## src/rtl/pipe_hazard_pkg.sv

```systemverilog
// pipe_hazard_pkg: shared types, widths and helpers for the hazard/forwarding unit
package pipe_hazard_pkg;
  localparam int NUM_REGS = 32;
  localparam int RW = $clog2(NUM_REGS);
  localparam int ZERO_REG = 31;
  localparam int FWD_RF = 0;
  typedef struct packed {
    logic          valid;
    logic [RW-1:0] rd;
    logic          wr;
    logic          ld;
  } trk_entry_t;
  function automatic int sel_width(input int stages);
    return (stages + 1) > 2 ? $clog2(stages + 1) : 1;
  endfunction
endpackage

```

## src/rtl/hazard_match_cell.sv

```systemverilog
// hazard_match_cell: youngest-producer forwarding select and load-use detect for one source
module hazard_match_cell
  import pipe_hazard_pkg::*;
#(
  parameter int STAGES     = 3,
  parameter int LOAD_STAGE = 2,
  parameter int SW         = sel_width(STAGES)
) (
  input  logic [RW-1:0]          i_src,
  input  logic                   i_used,
  input  trk_entry_t [STAGES:1]  i_trk,
  output logic [SW-1:0]          o_sel,
  output logic                   o_load_hazard
);
  logic w_live;
  assign w_live = i_used && (i_src != RW'(ZERO_REG));
  // Scan oldest to youngest so the youngest match overwrites older ones
  always_comb begin
    o_sel = SW'(FWD_RF);
    o_load_hazard = 1'b0;
    for (int s = STAGES; s >= 1; s--) begin
      if (w_live && i_trk[s].valid && i_trk[s].wr && i_trk[s].rd == i_src) begin
        o_sel = SW'(s);
        o_load_hazard = i_trk[s].ld && (s < LOAD_STAGE);
      end
    end
  end
endmodule

```

## src/rtl/pipe_hazard_unit.sv

```systemverilog
// pipe_hazard_unit: tracks in-flight destinations, selects forwarding stages and raises load-use stalls
module pipe_hazard_unit
  import pipe_hazard_pkg::*;
#(
  parameter int STAGES     = 3,
  parameter int NSRC       = 3,
  parameter int LOAD_STAGE = 2,
  parameter int CNT_W      = 32,
  localparam int SW        = sel_width(STAGES)
) (
  input  logic                 i_clk,
  input  logic                 i_rst_n,
  input  logic                 i_issue_valid,
  input  logic [RW-1:0]        i_issue_rd,
  input  logic                 i_issue_regwrite,
  input  logic                 i_issue_is_load,
  input  logic                 i_flush,
  input  logic [NSRC*RW-1:0]   i_src_addr,
  input  logic [NSRC-1:0]      i_src_used,
  output logic                 o_stall,
  output logic [NSRC*SW-1:0]   o_fwd_sel,
  output logic [CNT_W-1:0]     o_stall_count,
  output logic [CNT_W-1:0]     o_flush_count
);
  trk_entry_t [STAGES:1] r_trk;
  logic [CNT_W-1:0]      r_stall_cnt;
  logic [CNT_W-1:0]      r_flush_cnt;
  logic [NSRC-1:0]       w_haz;
  logic                  w_issue;
  logic                  w_flush_cnt_en;
  for (genvar k = 0; k < NSRC; k++) begin : g_src
    hazard_match_cell #(.STAGES(STAGES), .LOAD_STAGE(LOAD_STAGE), .SW(SW)) u_cell (
      .i_src         (i_src_addr[k*RW +: RW]),
      .i_used        (i_src_used[k]),
      .i_trk         (r_trk),
      .o_sel         (o_fwd_sel[k*SW +: SW]),
      .o_load_hazard (w_haz[k])
    );
  end
  assign o_stall = (|w_haz) && i_issue_valid && !i_flush;
  assign w_issue = i_issue_valid && !o_stall && !i_flush;
  assign w_flush_cnt_en = i_flush && i_issue_valid;
  always_ff @(posedge i_clk or negedge i_rst_n) begin
    if (!i_rst_n) begin
      r_trk       <= '0;
      r_stall_cnt <= '0;
      r_flush_cnt <= '0;
    end else begin
      r_trk[1] <= '{valid: w_issue, rd: i_issue_rd, wr: i_issue_regwrite, ld: i_issue_is_load};
      for (int s = 2; s <= STAGES; s++) r_trk[s] <= r_trk[s-1];
      r_stall_cnt <= r_stall_cnt + CNT_W'(o_stall && !(&r_stall_cnt));
      r_flush_cnt <= r_flush_cnt + CNT_W'(w_flush_cnt_en && !(&r_flush_cnt));
    end
  end
  assign o_stall_count = r_stall_cnt;
  assign o_flush_count = r_flush_cnt;
endmodule

```

## config.mk

```make
export PLATFORM = ihp-sg13g2
export DESIGN_NAME = pipe_hazard_unit
export DESIGN_NICKNAME = d
export VERILOG_FILES = /design/src/rtl/pipe_hazard_pkg.sv /design/src/rtl/hazard_match_cell.sv /design/src/rtl/pipe_hazard_unit.sv
export SDC_FILE = /design/constraint.sdc
export NUM_CORES = 1
export LEC_CHECK = 0
export BUFFER_PORTS_ARGS = -buffer_cell sg13g2_buf_4
export CAP_MARGIN = 30
export CORE_UTILIZATION = 45
export CTS_BUF_LIST = sg13g2_buf_4
export CTS_CLUSTER_SIZE = 5
export DETAILED_ROUTE_END_ITERATION = 6
export PLACE_DENSITY_LB_ADDON = 0.12
export SYNTH_ARGS = -nofsm -noshare
export SYNTH_HDL_FRONTEND = slang
export SYNTH_SLANG_ARGS = --single-unit
export TNS_END_PERCENT = 10
```

## constraint.sdc

```tcl
create_clock -name i_clk -period 2.57 [get_ports i_clk]
set_input_delay 0.1285 -clock i_clk [delete_from_list [all_inputs] [get_ports i_clk]]
set_output_delay 0.1285 -clock i_clk [all_outputs]
set_load 0.05 [all_outputs]
```

* Word level (Yosys, flattened, before mapping)
Cells that the tools add are included.
** Word-level totals
- Flip-flop bits (word level) :: 86
- Input bits :: 29
- Output and inout bits :: 71
- Word-level logic and storage cells :: 82
** Cells by class
- Add/sub/neg operators :: 2
- Equality and inequality tests :: 12
- Muxes and demuxes :: 12
- Reduce and logical (&&, ||, !) cells :: 44
** Operators with widths (number)
- $add A32 B1 Y32 :: 2
- $reduce_and A32 Y1 :: 2
- $eq A5 B5 Y1 :: 9
- $logic_and A1 B1 Y1 :: 37
- $mux W2 :: 9
- $ne A5 B5 Y1 const B :: 3
- $logic_not A1 Y1 :: 4
- $mux W1 :: 3
- $reduce_or A3 Y1 :: 1

* Logic depth before layout (Yosys ltp)
Gate-level depths: netlist (run 1).
- Depth after elaboration :: 12
- Gate-level depth with buffers :: 9
- Depth with buffers taken out :: 6

* Cells and area by module
Synthesis (run 1) repeated with hierarchy kept, for this count alone.
** Second synthesis, totals
- Cells, all modules :: 392
- Area total of the unflattened synthesis :: 7869.1 um^2
** By module, submodules not included
- pipe_hazard_unit :: times used 1, cells an instance 299, area each 6600.8 um^2, seq. area each 4311.0 um^2
- hazard_match_cell :: times used 3, cells an instance 31, area each 422.8 um^2, seq. area each 0.0 um^2

* Least setup slack after synthesis (run 1)
Ideal clock, no wire load.
- Kind :: reg-to-reg
- Start :: reg r_trk[5] (netlist bit)
- End :: reg r_stall_cnt[0], in the netlist o_stall_count[0]
- Library setup time :: 0.124 ns
- Arrival time :: 1.472 ns
- Data required time :: 2.446 ns
- Slack :: 0.975 ns
- Cell stages (with the launch flop) :: 8
- Period minus slack after synthesis :: 1.595 ns
- Path through :: dfrbpq_1 -> xor2_1 -> nor4_1 -> nand4_1 -> nand3_1 -> buf_4 -> nor2b_1 -> mux2_1
** Between the ends
- Cells in the longest elaborated chain, start to end :: 8
- Elaborated cells on any way between the ends :: 14
- Those cells by class :: add/sub (1); eq/ne (3); mux (3); reduce/logical (7)
** Ends and longest elaborated chain
- start: declaration :: RTL line pipe_hazard_unit.sv:25 : trk_entry_t [STAGES:1] r_trk;
- $eq A5 B5 Y1 :: RTL line hazard_match_cell.sv:22 : if (w_live && i_trk[s].valid && i_trk[s].wr && i_trk[s].rd == i_src) begin
- $logic_and A1 B1 Y1 :: RTL line hazard_match_cell.sv:22
- $mux W1 :: RTL line hazard_match_cell.sv:22
- $reduce_or A3 Y1 (*) :: RTL line pipe_hazard_unit.sv:40 : assign o_stall = (|w_haz) && i_issue_valid && !i_flush;
- $logic_and A1 B1 Y1 (*) (2 in a row) :: RTL line pipe_hazard_unit.sv:40
- named net o_stall :: RTL line pipe_hazard_unit.sv:20 : output logic o_stall,
- $logic_and A1 B1 Y1 (*) :: RTL line pipe_hazard_unit.sv:51 : r_stall_cnt <= r_stall_cnt + CNT_W'(o_stall && !(&r_stall_cnt));
- $add A32 B1 Y32 (*) :: RTL line pipe_hazard_unit.sv:51
- end signal: assignment :: RTL line pipe_hazard_unit.sv:51
- end: declaration :: RTL line pipe_hazard_unit.sv:26 : logic [CNT_W-1:0] r_stall_cnt;
The timed path passes the listed nets; every way through them passes the cells marked *.

* Worst setup path after layout (run 1)
- Start :: reg r_trk[5] (netlist bit)
- End :: out o_stall
** Between the ends
- Cells in the longest elaborated chain, start to end :: 6
- Elaborated cells on any way between the ends :: 12
- Those cells by class :: eq/ne (3); mux (3); reduce/logical (6)
** Ends and longest elaborated chain (RTL line)
- $eq A5 B5 Y1 :: hazard_match_cell.sv:22
- $logic_and A1 B1 Y1 :: hazard_match_cell.sv:22
- $mux W1 :: hazard_match_cell.sv:22
- $reduce_or A3 Y1 (*) :: pipe_hazard_unit.sv:40
- $logic_and A1 B1 Y1 (*) (2 in a row) :: pipe_hazard_unit.sv:40
- end: declaration :: pipe_hazard_unit.sv:20
Every way passes the cells marked *; elsewhere a longest branch is shown, timed or not.

==> results of run 1 <==
## area by class of cell
class	count	area [µm²]	share of cell area, %
Sequential cell	86	4210	43.5
Inverter	12	67.1	0.692
Clock buffer	17	247	2.55
Multi-Input combinational cell	283	3370	34.7
Timing Repair Buffer	130	1750	18.0
Clock inverter	10	54.4	0.561
## path summary, 6_finish.rpt
kind	cells after the start	startpoint	endpoint	slack, ps
setup / recovery	7	r_trk[5]$_DFF_PN0_	o_stall	590
hold / removal	1	i_rst_n	o_flush_count[1]$_DFF_PN0_	50
setup reg to reg	8	r_trk[5]$_DFF_PN0_	r_trk[7]$_DFF_PN0_	640
hold reg to reg	0	r_trk[9]$_DFF_PN0_	r_trk[17]$_DFF_PN0_	210
max in group asynchronous	4	i_rst_n	o_stall_count[27]$_DFF_PN0_	1790
min in group i_clk	4	i_issue_valid	o_flush_count[0]$_DFF_PN0_	110
## per-layer routing
layer	up-vias	routed length [µm]	part of all wire [%]
Metal5	-	5	0.035
Metal4	2	163	1.1
Metal3	38	6390	44
Metal2	1462	7810	54
Metal1	1721	-	-
## synthesized netlist by cell type, types with 2 or more instances
cell | instances | area, µm²
nor3_1 | 5 | 45.4
nor2b_1 | 2 | 18.1
nand4_1 | 40 | 435
dfrbpq_1 | 86 | 4210
a21oi_1 | 7 | 63.5
buf_2 | 2 | 18.1
inv_1 | 11 | 59.9
and4_1 | 10 | 145
xor2_1 | 37 | 537
nor2_2 | 3 | 32.7
nor4_2 | 3 | 65.3
nand2_1 | 18 | 131
a21o_1 | 2 | 25.4
nor2_1 | 13 | 94.3
and3_1 | 14 | 178
o21ai_1 | 6 | 54.4
nor3_2 | 4 | 65.3
xnor2_1 | 64 | 929
buf_8 | 9 | 212
or3_1 | 2 | 25.4
nor4_1 | 7 | 76.2
nand3_1 | 21 | 191
and2_1 | 18 | 163
## kinds of logic (layout without fill, tap and decap cells)
| group | count (synthesis) | count (layout) | synth area share [%] |
|---|---|---|---|
| buf+inv | 24 | 169 | 3.95 |
| simple gates | 166 | 166 | 22.0 |
| compound gates | 15 | 15 | 1.82 |
| mux | 1 | 1 | 0.230 |
| xor+xnor | 101 | 101 | 18.6 |
| flops | 86 | 86 | 53.4 |
## metrics by stage
step | power (mW) | hold WS, ps | utilization (%) | area, µm² | setup slack (ps)
global route | 2.81 | 20.2 | 57.1 | 9690 | 392
finish | 2.72 | 51.7 | 57.1 | 9690 | 592
CTS | 2.74 | 38.5 | 57.1 | 9690 | 552
global placement | 2.18 | 195 | 54.5 | 9250 | 835
detailed placement | 2.19 | 197 | 54.5 | 9250 | 738
floorplan | 2.06 | 161 | - | 7890 | 975
## worst max-delay path, cell delays in order, from the launching register on
cell and delay, ps:
dfrbpq_1 230, xor2_1 120, nor4_1 180, nand4_1 220, nand3_1 210, buf_1 180, nor2b_1 220, buf_4 200
## power breakdown
group | total (mW) | switching [mW] | internal (mW)
sequential | 1.90 | 0.0404 | 1.86
clock | 0.549 | 0.295 | 0.253
combinational | 0.266 | 0.150 | 0.116
total | 2.72 | 0.486 | 2.23
## sequential cells by signal (all words and copies together), names as in the netlist
signal         flops
o_flush_count     32
r_trk             22
o_stall_count     32
## timing repair
| item | CTS | global route |
|---|---|---|
| resized for setup | 0 | 0 |
| endpoints found under the setup margin | 0 | 0 |
| hold buffers | 9 | 0 |
| endpoints found under the hold margin | 8 | 0 |
==> results.yml, run 1 <==
routing:
  drt_iter0_markers: 127
  viasPerCell: 5.99
  via_count: 3223
  firstDrtPassIters: 4
  post_drt_wl_per_cell_um: 26.7
  drc: 0
  antenna_left: 0
  wl_mm: 14.4
floorplan:
  pin_count: 100
  num_rows: 34
  start_util_pct: 46.5
  core_area_um2: 17000
  die_area_um2: 28000
  die_h_um: 167
  nWellTaps: 0
  die_w_um: 167
cts:
  cts.path.max_buffers: 2
  cts_tree: "done"
  cts-root-buf: "buf_4"
  clock_sinks: 86
  cts_setup_buffers: 0
  cts_made_buffers: 17
  clock_latency_ps: 290
  h-tree-depth: 4
  cts.reportedPaths.clkPinSlew_ps: 50
power_and_ir_drop:
  leakage_nw: 522
  powerDensity_nw_per_um2: 280
  ir_drop_mv: 8.23
sta:
  clock_skew_ps: 6.94
  max_clock_freq_mhz: 506
  fanout_violations: 1
  layout_min_cycle_time_ps: 1980
  fin_crit_sh_pct: 77.0
  slew_viol_final: 0
  setup_tns_ps: 0
  hold_viol: 0
  rsz0062_at_grt: "false"
  worst_pin_slew_ps: 335
  setup_violations: 0
  max_slew_margin_pct: 86.6
grt:
  metal3_usage_pct: 11.1
  antenna_found_initial: 0
  grt_pass1_vias: 3451
  gr-usage-metal2_pct: 18.1
  grt_overflow_total: 0
  grtUsagemetal4_pct: 0
  grt_use_total_pct: 7.11
  grt_max_degree: 17
  grt_pass1_wl_mm: 22.8
  busiest_layer: "Metal2"
logic_synthesis:
  syn-num-nets: 422
  syn_inst: 393
  syn_area_um2: 7890
  ys.flop_type: "dfrbpq_1"
  ys_seq_area_share_pct: 53.4
  synth.distinct_cells: 32
  ys_warn_count: 1
  ys_ff_latch: 86
  syn_avg_cell_area_um2: 20.1
final_layout:
  drive_above_1_share_pct: 24.3
  finalNonFillerCells: 538
  antenna_cells: 0
  layout_commonest_cell: "buf_4"
  syn_to_final_growth_pct: 22.9
  layout_common_cells: "buf_4 (116), dfrbpq_1 (86), xnor2_1 (64)"
  nNetsFinal: 559
  fillers: 872
run:
  maxCapViolCount: 0
worst_setup_path:
  cp-start-kind: "flop"
  worstSetupPathType: "reg2out"
  cp_max_fo: 8
  critPathRequiredTime_ps: 2440
  worstPathArrival_ps: 1850
  cp-end-kind: "output pin"
hold_path:
  min_path_type: "in2async"
run_status:
  status: "complete, but fails checks"
  violations: "max-fanout violations"
placement:
  place.gp.congestion: 0.526
  io_buffers: 99
  hpwl_mm: 11.5
  dp_cells: 502
Power figures use the tool's default switching activity.
==> run 2: changes to the inputs <==
==> constraint.sdc (replaced) <==
create_clock -name i_clk -period 1.65 [get_ports i_clk]
set_input_delay 0.0825 -clock i_clk [delete_from_list [all_inputs] [get_ports i_clk]]
set_output_delay 0.0825 -clock i_clk [all_outputs]
set_load 0.05 [all_outputs]
==> run 2 against run 1 <==
Against the previous run: the run still ends with max-fanout violations unresolved; wire length up 0.63%; clock-buffer cell count did not move; global-route usage up 0.15 points; via count up 1.1%; clock power increased by 56%; die area stayed put; critical path type is now reg2reg; largest cell class unchanged.
==> results.yml, run 2 (synthesized netlist as in run 1, its figures left out) <==
sta:
  rsz0062_at_grt: "true"
  fanout_violations: 1
  max_clock_freq_mhz: 656
  worst_pin_slew_ps: 314
  layout_min_cycle_time_ps: 1520
  slew_viol_final: 0
  setup_tns_ps: 0
  fin_crit_sh_pct: 92.3
  whs_ps: 107
  clock_skew_ps: 7.30
  hold_viol: 0
  max_slew_margin_pct: 87.5
  setup_violations: 0
run_status:
  violations: "max-fanout violations"
  status: "complete, but fails checks"
worst_setup_path:
  cp-end-kind: "flop"
  slowest_stage: "dlygate4sd3_1"
  cp_max_fo: 4
  slowest_delay_ps: 380
  crit_chain: "xor2_1 > nor4_1 > nand4_1 > nand3_1 > nor2b_2 > nor3_1 > dlygate4sd3_1"
  worstPathArrival_ps: 1690
  reg2reg_depth: 7
  cp-start-kind: "flop"
  worstSetupPathType: "reg2reg"
  critPathRequiredTime_ps: 1810
cts:
  cts.reportedPaths.clkPinSlew_ps: 50
  cts_tree: "done"
  cts-root-buf: "buf_4"
  cts.path.max_buffers: 2
  h-tree-depth: 4
  clock_sinks: 86
  cts_made_buffers: 17
  clock_latency_ps: 280
final_layout:
  layout_commonest_cell: "buf_4"
  stdcell_area_um2: 9870
  antenna_cells: 0
  syn_to_final_growth_pct: 25.0
  layout_common_cells: "buf_4 (116), dfrbpq_1 (86), xnor2_1 (64)"
  drive_above_1_share_pct: 24.2
  nNetsFinal: 579
  fin_util_pct: 58.2
  finalNonFillerCells: 558
  fillers: 891
floorplan:
  num_rows: 34
  die_h_um: 167
  nWellTaps: 0
  core_area_um2: 17000
  die_w_um: 167
  die_area_um2: 28000
  pin_count: 100
  start_util_pct: 46.5
placement:
  hpwl_mm: 11.6
  place_area_um2: 9360
  io_buffers: 99
  place.gp.congestion: 0.523
  dp_cells: 518
routing:
  wl_mm: 14.5
  antenna_left: 0
  post_drt_wl_per_cell_um: 25.9
  drt_iter0_markers: 157
  viasPerCell: 5.84
  drc: 0
  firstDrtPassIters: 4
  via_count: 3257
power_and_ir_drop:
  powerDensity_nw_per_um2: 430
  p_int_mw: 3.48
  switching_share_pct: 18.0
  leakage_nw: 509
  power.switching_mw: 0.764
  p_clk_share_pct: 20.2
  seq_power_share_pct: 69.9
  ir_drop_mv: 4.95
  combPwrFrac_pct: 9.9
hold_path:
  hold_depth: 4
  min_path_type: "in2reg"
grt:
  grt_pass1_vias: 3573
  antenna_found_initial: 0
  grt_pass1_wl_mm: 23.4
  grt_overflow_total: 0
  grt_max_degree: 17
  grt_use_total_pct: 7.26
run:
  maxCapViolCount: 0
run 2: changes by cell type in the layout (fill, tap and decap cells not counted):
cell	before	now
buf_1	20	37
buf_2	2	4
dlygate4sd3_1	9	10
nor2b_1	2	1
nor2b_2	0	1
nor4_1	7	6
nor4_2	3	4
run 2: layout make-up:
type                            instances  area, µm²  share of cell area [%]
Clock buffer                           17        247                    2.50
Clock inverter                         10       54.4                   0.552
Inverter                               12       67.1                   0.680
Multi-Input combinational cell        283       3380                    34.3
Sequential cell                        86       4210                    42.7
Timing Repair Buffer                  150       1910                    19.3
run 2: timing repair:
item | CTS | global route
endpoints found under the setup margin | 1 | 31
gates resized for setup | 0 | 5
hold buffers | 10 | 0
setup buffers | 1 | 2
pin swaps | 1 | 2
hold endpoints to repair | 9 | 0
run 2: per-stage QoR:
step           worst slack [ps]  total power [mW]
6_report                    126              4.24
4_1_cts                    3.61              4.28
3_3_place_gp                122              3.40
5_1_grt                   -6.23              4.39
2_1_floorplan              54.8              3.20
3_5_place_dp               97.2              3.41
run 2: power groups by stage:
stage / Sequential (mW) / Clock (mW) / Combinational (mW)
6_report: 2.97 / 0.857 / 0.421
5_1_grt: 2.97 / 0.965 / 0.448
4_1_cts: 2.96 / 0.891 / 0.422
3_5_place_dp: 3.00 / 0 / 0.408
3_3_place_gp: 3.00 / 0 / 0.402
2_1_floorplan: 3.10 / 0 / 0.108
run 2: worst paths after layout:
path | slack [ps] | start | end
min in group asynchronous | 370 | i_rst_n | o_flush_count[3]$_DFF_PN0_
max reg2reg | 130 | r_trk[5]$_DFF_PN0_ | r_trk[7]$_DFF_PN0_
min reg2reg | 210 | r_trk[9]$_DFF_PN0_ | r_trk[17]$_DFF_PN0_
max | 130 | r_trk[5]$_DFF_PN0_ | r_trk[7]$_DFF_PN0_
min | 110 | i_issue_valid | o_flush_count[0]$_DFF_PN0_
max in group asynchronous | 740 | i_rst_n | o_stall_count[21]$_DFF_PN0_
run 2: layer usage:
layer,vias to the layer above,wire length [µm],GRT usage (%)
Metal1,1763,-,-
Metal2,1468,7960,18.4
Metal3,26,6390,11.5
Metal4,0,105,0
Metal5,-,0,0
run 2: critical path: cells and delay by family, from the launching register on:
family	cells	cell delay, ps
xor+xnor	1	120
buf+inv	1	380
flops	1	220
simple gates	5	690
==> run 3: changes to the inputs <==
--- a/config.mk
+++ b/config.mk
@@ -7,6 +7,7 @@
 export LEC_CHECK = 0
 export BUFFER_PORTS_ARGS = -buffer_cell sg13g2_buf_4
 export CAP_MARGIN = 30
+export CORE_MARGIN = 25
 export CORE_UTILIZATION = 45
 export CTS_BUF_LIST = sg13g2_buf_4
 export CTS_CLUSTER_SIZE = 5
==> run 3 against run 2 <==
Against the previous run: the run still ends with max-fanout violations unresolved; worst hold slack worse by 27 ps; register-to-register slack hardly changed; clock power hardly changed; combinational power hardly changed; critical path depth stayed put; die area is 19% higher; worst setup slack worse by 7.0 ps; first-iteration DRC count is 27% lower; non-clock buffer count is 4 lower; sequential cell count stayed put; sequential power hardly changed; total power hardly changed; critical path type unchanged; highest routed layer unchanged.
==> results.yml, run 3 (synthesized netlist as in run 1, its figures left out) <==
final_layout:
  fillers: 881
  drive_above_1_share_pct: 24.2
  syn_to_final_growth_pct: 24.7
  seqCellArea_um2: 4210
  antenna_cells: 0
  multiInputGateArea_um2: 3370
  nNetsFinal: 575
  layout_common_cells: "buf_4 (116), dfrbpq_1 (86), xnor2_1 (64)"
  layout_commonest_cell: "buf_4"
  stdcell_area_um2: 9840
hold_path:
  min_path_type: "in2reg"
placement:
  place.gp.congestion: 0.526
  place_area_um2: 9330
  hpwl_mm: 12.5
  io_buffers: 99
sta:
  setup_tns_ps: 0
  slew_viol_final: 0
  max_clock_freq_mhz: 653
  max_slew_margin_pct: 86.4
  rsz0062_at_grt: "true"
  clock_skew_ps: 5.32
  layout_min_cycle_time_ps: 1530
  fanout_violations: 1
  setup_violations: 0
  hold_viol: 0
  fin_crit_sh_pct: 92.8
  worst_pin_slew_ps: 342
cts:
  cts.reportedPaths.clkPinSlew_ps: 50
  h-tree-depth: 4
  cts_tree: "done"
  cts_made_buffers: 17
  cts.path.max_buffers: 2
  clock_sinks: 86
  clock_latency_ps: 290
  cts-root-buf: "buf_4"
worst_setup_path:
  slowest_delay_ps: 370
  cp-end-kind: "flop"
  regToRegEndpoint: "r_trk[7]$_DFF_PN0_"
  critPathRequiredTime_ps: 1820
  reg2reg_depth: 7
  regToRegSetupSlack_ps: 120
  cp_max_fo: 4
  cp-start-kind: "flop"
  worstSetupPathType: "reg2reg"
  r2r_start: "r_trk[6]$_DFF_PN0_"
  worstPathArrival_ps: 1700
  crit_chain: "xnor2_1 > nand4_1 > or3_1 > nand3_1 > nor2b_2 > nor3_1 > dlygate4sd3_1"
  critPathCapture: "r_trk[7]$_DFF_PN0_"
  slowest_stage: "dlygate4sd3_1"
  cp-startpoint: "r_trk[6]$_DFF_PN0_"
routing:
  drc: 0
  wl_mm: 15.4
  via_count: 3283
  firstDrtPassIters: 4
  viasPerCell: 5.93
  post_drt_wl_per_cell_um: 27.8
  drt_iter0_markers: 115
  antenna_left: 0
floorplan:
  start_util_pct: 46.7
  nWellTaps: 0
  die_area_um2: 33300
  die_h_um: 182
  core_area_um2: 16900
  num_rows: 34
  die_w_um: 182
  pin_count: 100
grt:
  grt_overflow_total: 0
  grt_use_total_pct: 6.44
  grt_max_degree: 17
  antenna_found_initial: 0
  grt_pass1_wl_mm: 24.5
  grt_pass1_vias: 3580
power_and_ir_drop:
  design_power_total_mw: 4.25
  p_int_mw: 3.48
  combPwrFrac_pct: 10.0
  ir_drop_mv: 4.35
  leakage_nw: 507
  powerDensity_nw_per_um2: 431
  power.switching_mw: 0.766
  switching_share_pct: 18.0
  p_clk_share_pct: 20.2
  seq_power_share_pct: 69.8
run:
  maxCapViolCount: 0
run_status:
  status: "complete, but fails checks"
  violations: "max-fanout violations"
[run 3: cell count changes in the layout (fill, tap and decap cells not counted)]
cell / before / now
nor4_2: 4 / 3
buf_8: 0 / 1
buf_1: 37 / 33
nor4_1: 6 / 7
buf_2: 4 / 3
[run 3: final cells by class]
class | count | area share [%]
Sequential cell | 86 | 42.8
Inverter | 12 | 0.682
Clock inverter | 10 | 0.553
Clock buffer | 17 | 2.51
Timing Repair Buffer | 146 | 19.2
Multi-Input combinational cell | 283 | 34.2
[run 3: metrics by stage]
step | instances | setup WS [ps] | hold slack [ps] | util [%]
floorplan | 393 | 54.8 | 115 | -
global placement | 512 | 120 | 176 | 55.2
detailed placement | 512 | 33.7 | 175 | 55.2
CTS | 551 | 26.1 | 59.3 | 58.1
global route | 554 | -6.99 | 65.4 | 58.2
finish | 554 | 119 | 80.4 | 58.2
[run 3: worst max-delay path, delay by kind of cell (launching register included)]
family | cells | cell delay [ps]
xor gates and xnor gates | 1 | 130
buffers and inverters | 1 | 370
DFF | 1 | 240
and+or+nand+nor | 5 | 690
[run 3: what timing repair did]
action,in CTS,in global routing
hold endpoints to repair,11,0
pin swaps,1,3
hold buffers,10,0
setup endpoints to repair,1,29
gates resized for setup,1,3
setup buffers,2,4
[run 3: worst min-delay path by stage]
stage | start | endpoint | slack (ps) | cells past startpoint
finish | i_issue_valid | o_flush_count[0]$_DFF_PN0_ | 80 | 4
global route | i_issue_valid | o_flush_count[0]$_DFF_PN0_ | 70 | 4
CTS | i_issue_valid | o_flush_count[0]$_DFF_PN0_ | 60 | 4
detailed placement | i_issue_rd[0] | r_trk[2]$_DFF_PN0_ | 180 | 1
global placement | i_issue_rd[1] | r_trk[3]$_DFF_PN0_ | 180 | 1
floorplan | i_issue_is_load | r_trk[0]$_DFF_PN0_ | 110 | 0
[run 3: metal layers]
layer	track usage, %	part of all wire [%]	wire, µm	up-vias
Metal1	-	-	-	1753
Metal2	16.0	54	8310	1497
Metal3	10.4	45	6910	33
Metal4	0	1.0	158	0
Metal5	0	0	0	-
[run 3: power by group through the flow]
stage | registers, mW | logic (mW) | clock network [mW]
6_report | 2.96 | 0.424 | 0.859
5_1_grt | 2.97 | 0.455 | 0.970
4_1_cts | 2.96 | 0.432 | 0.894
3_5_place_dp | 3.00 | 0.415 | 0
3_3_place_gp | 3.00 | 0.411 | 0
2_1_floorplan | 3.10 | 0.108 | 0
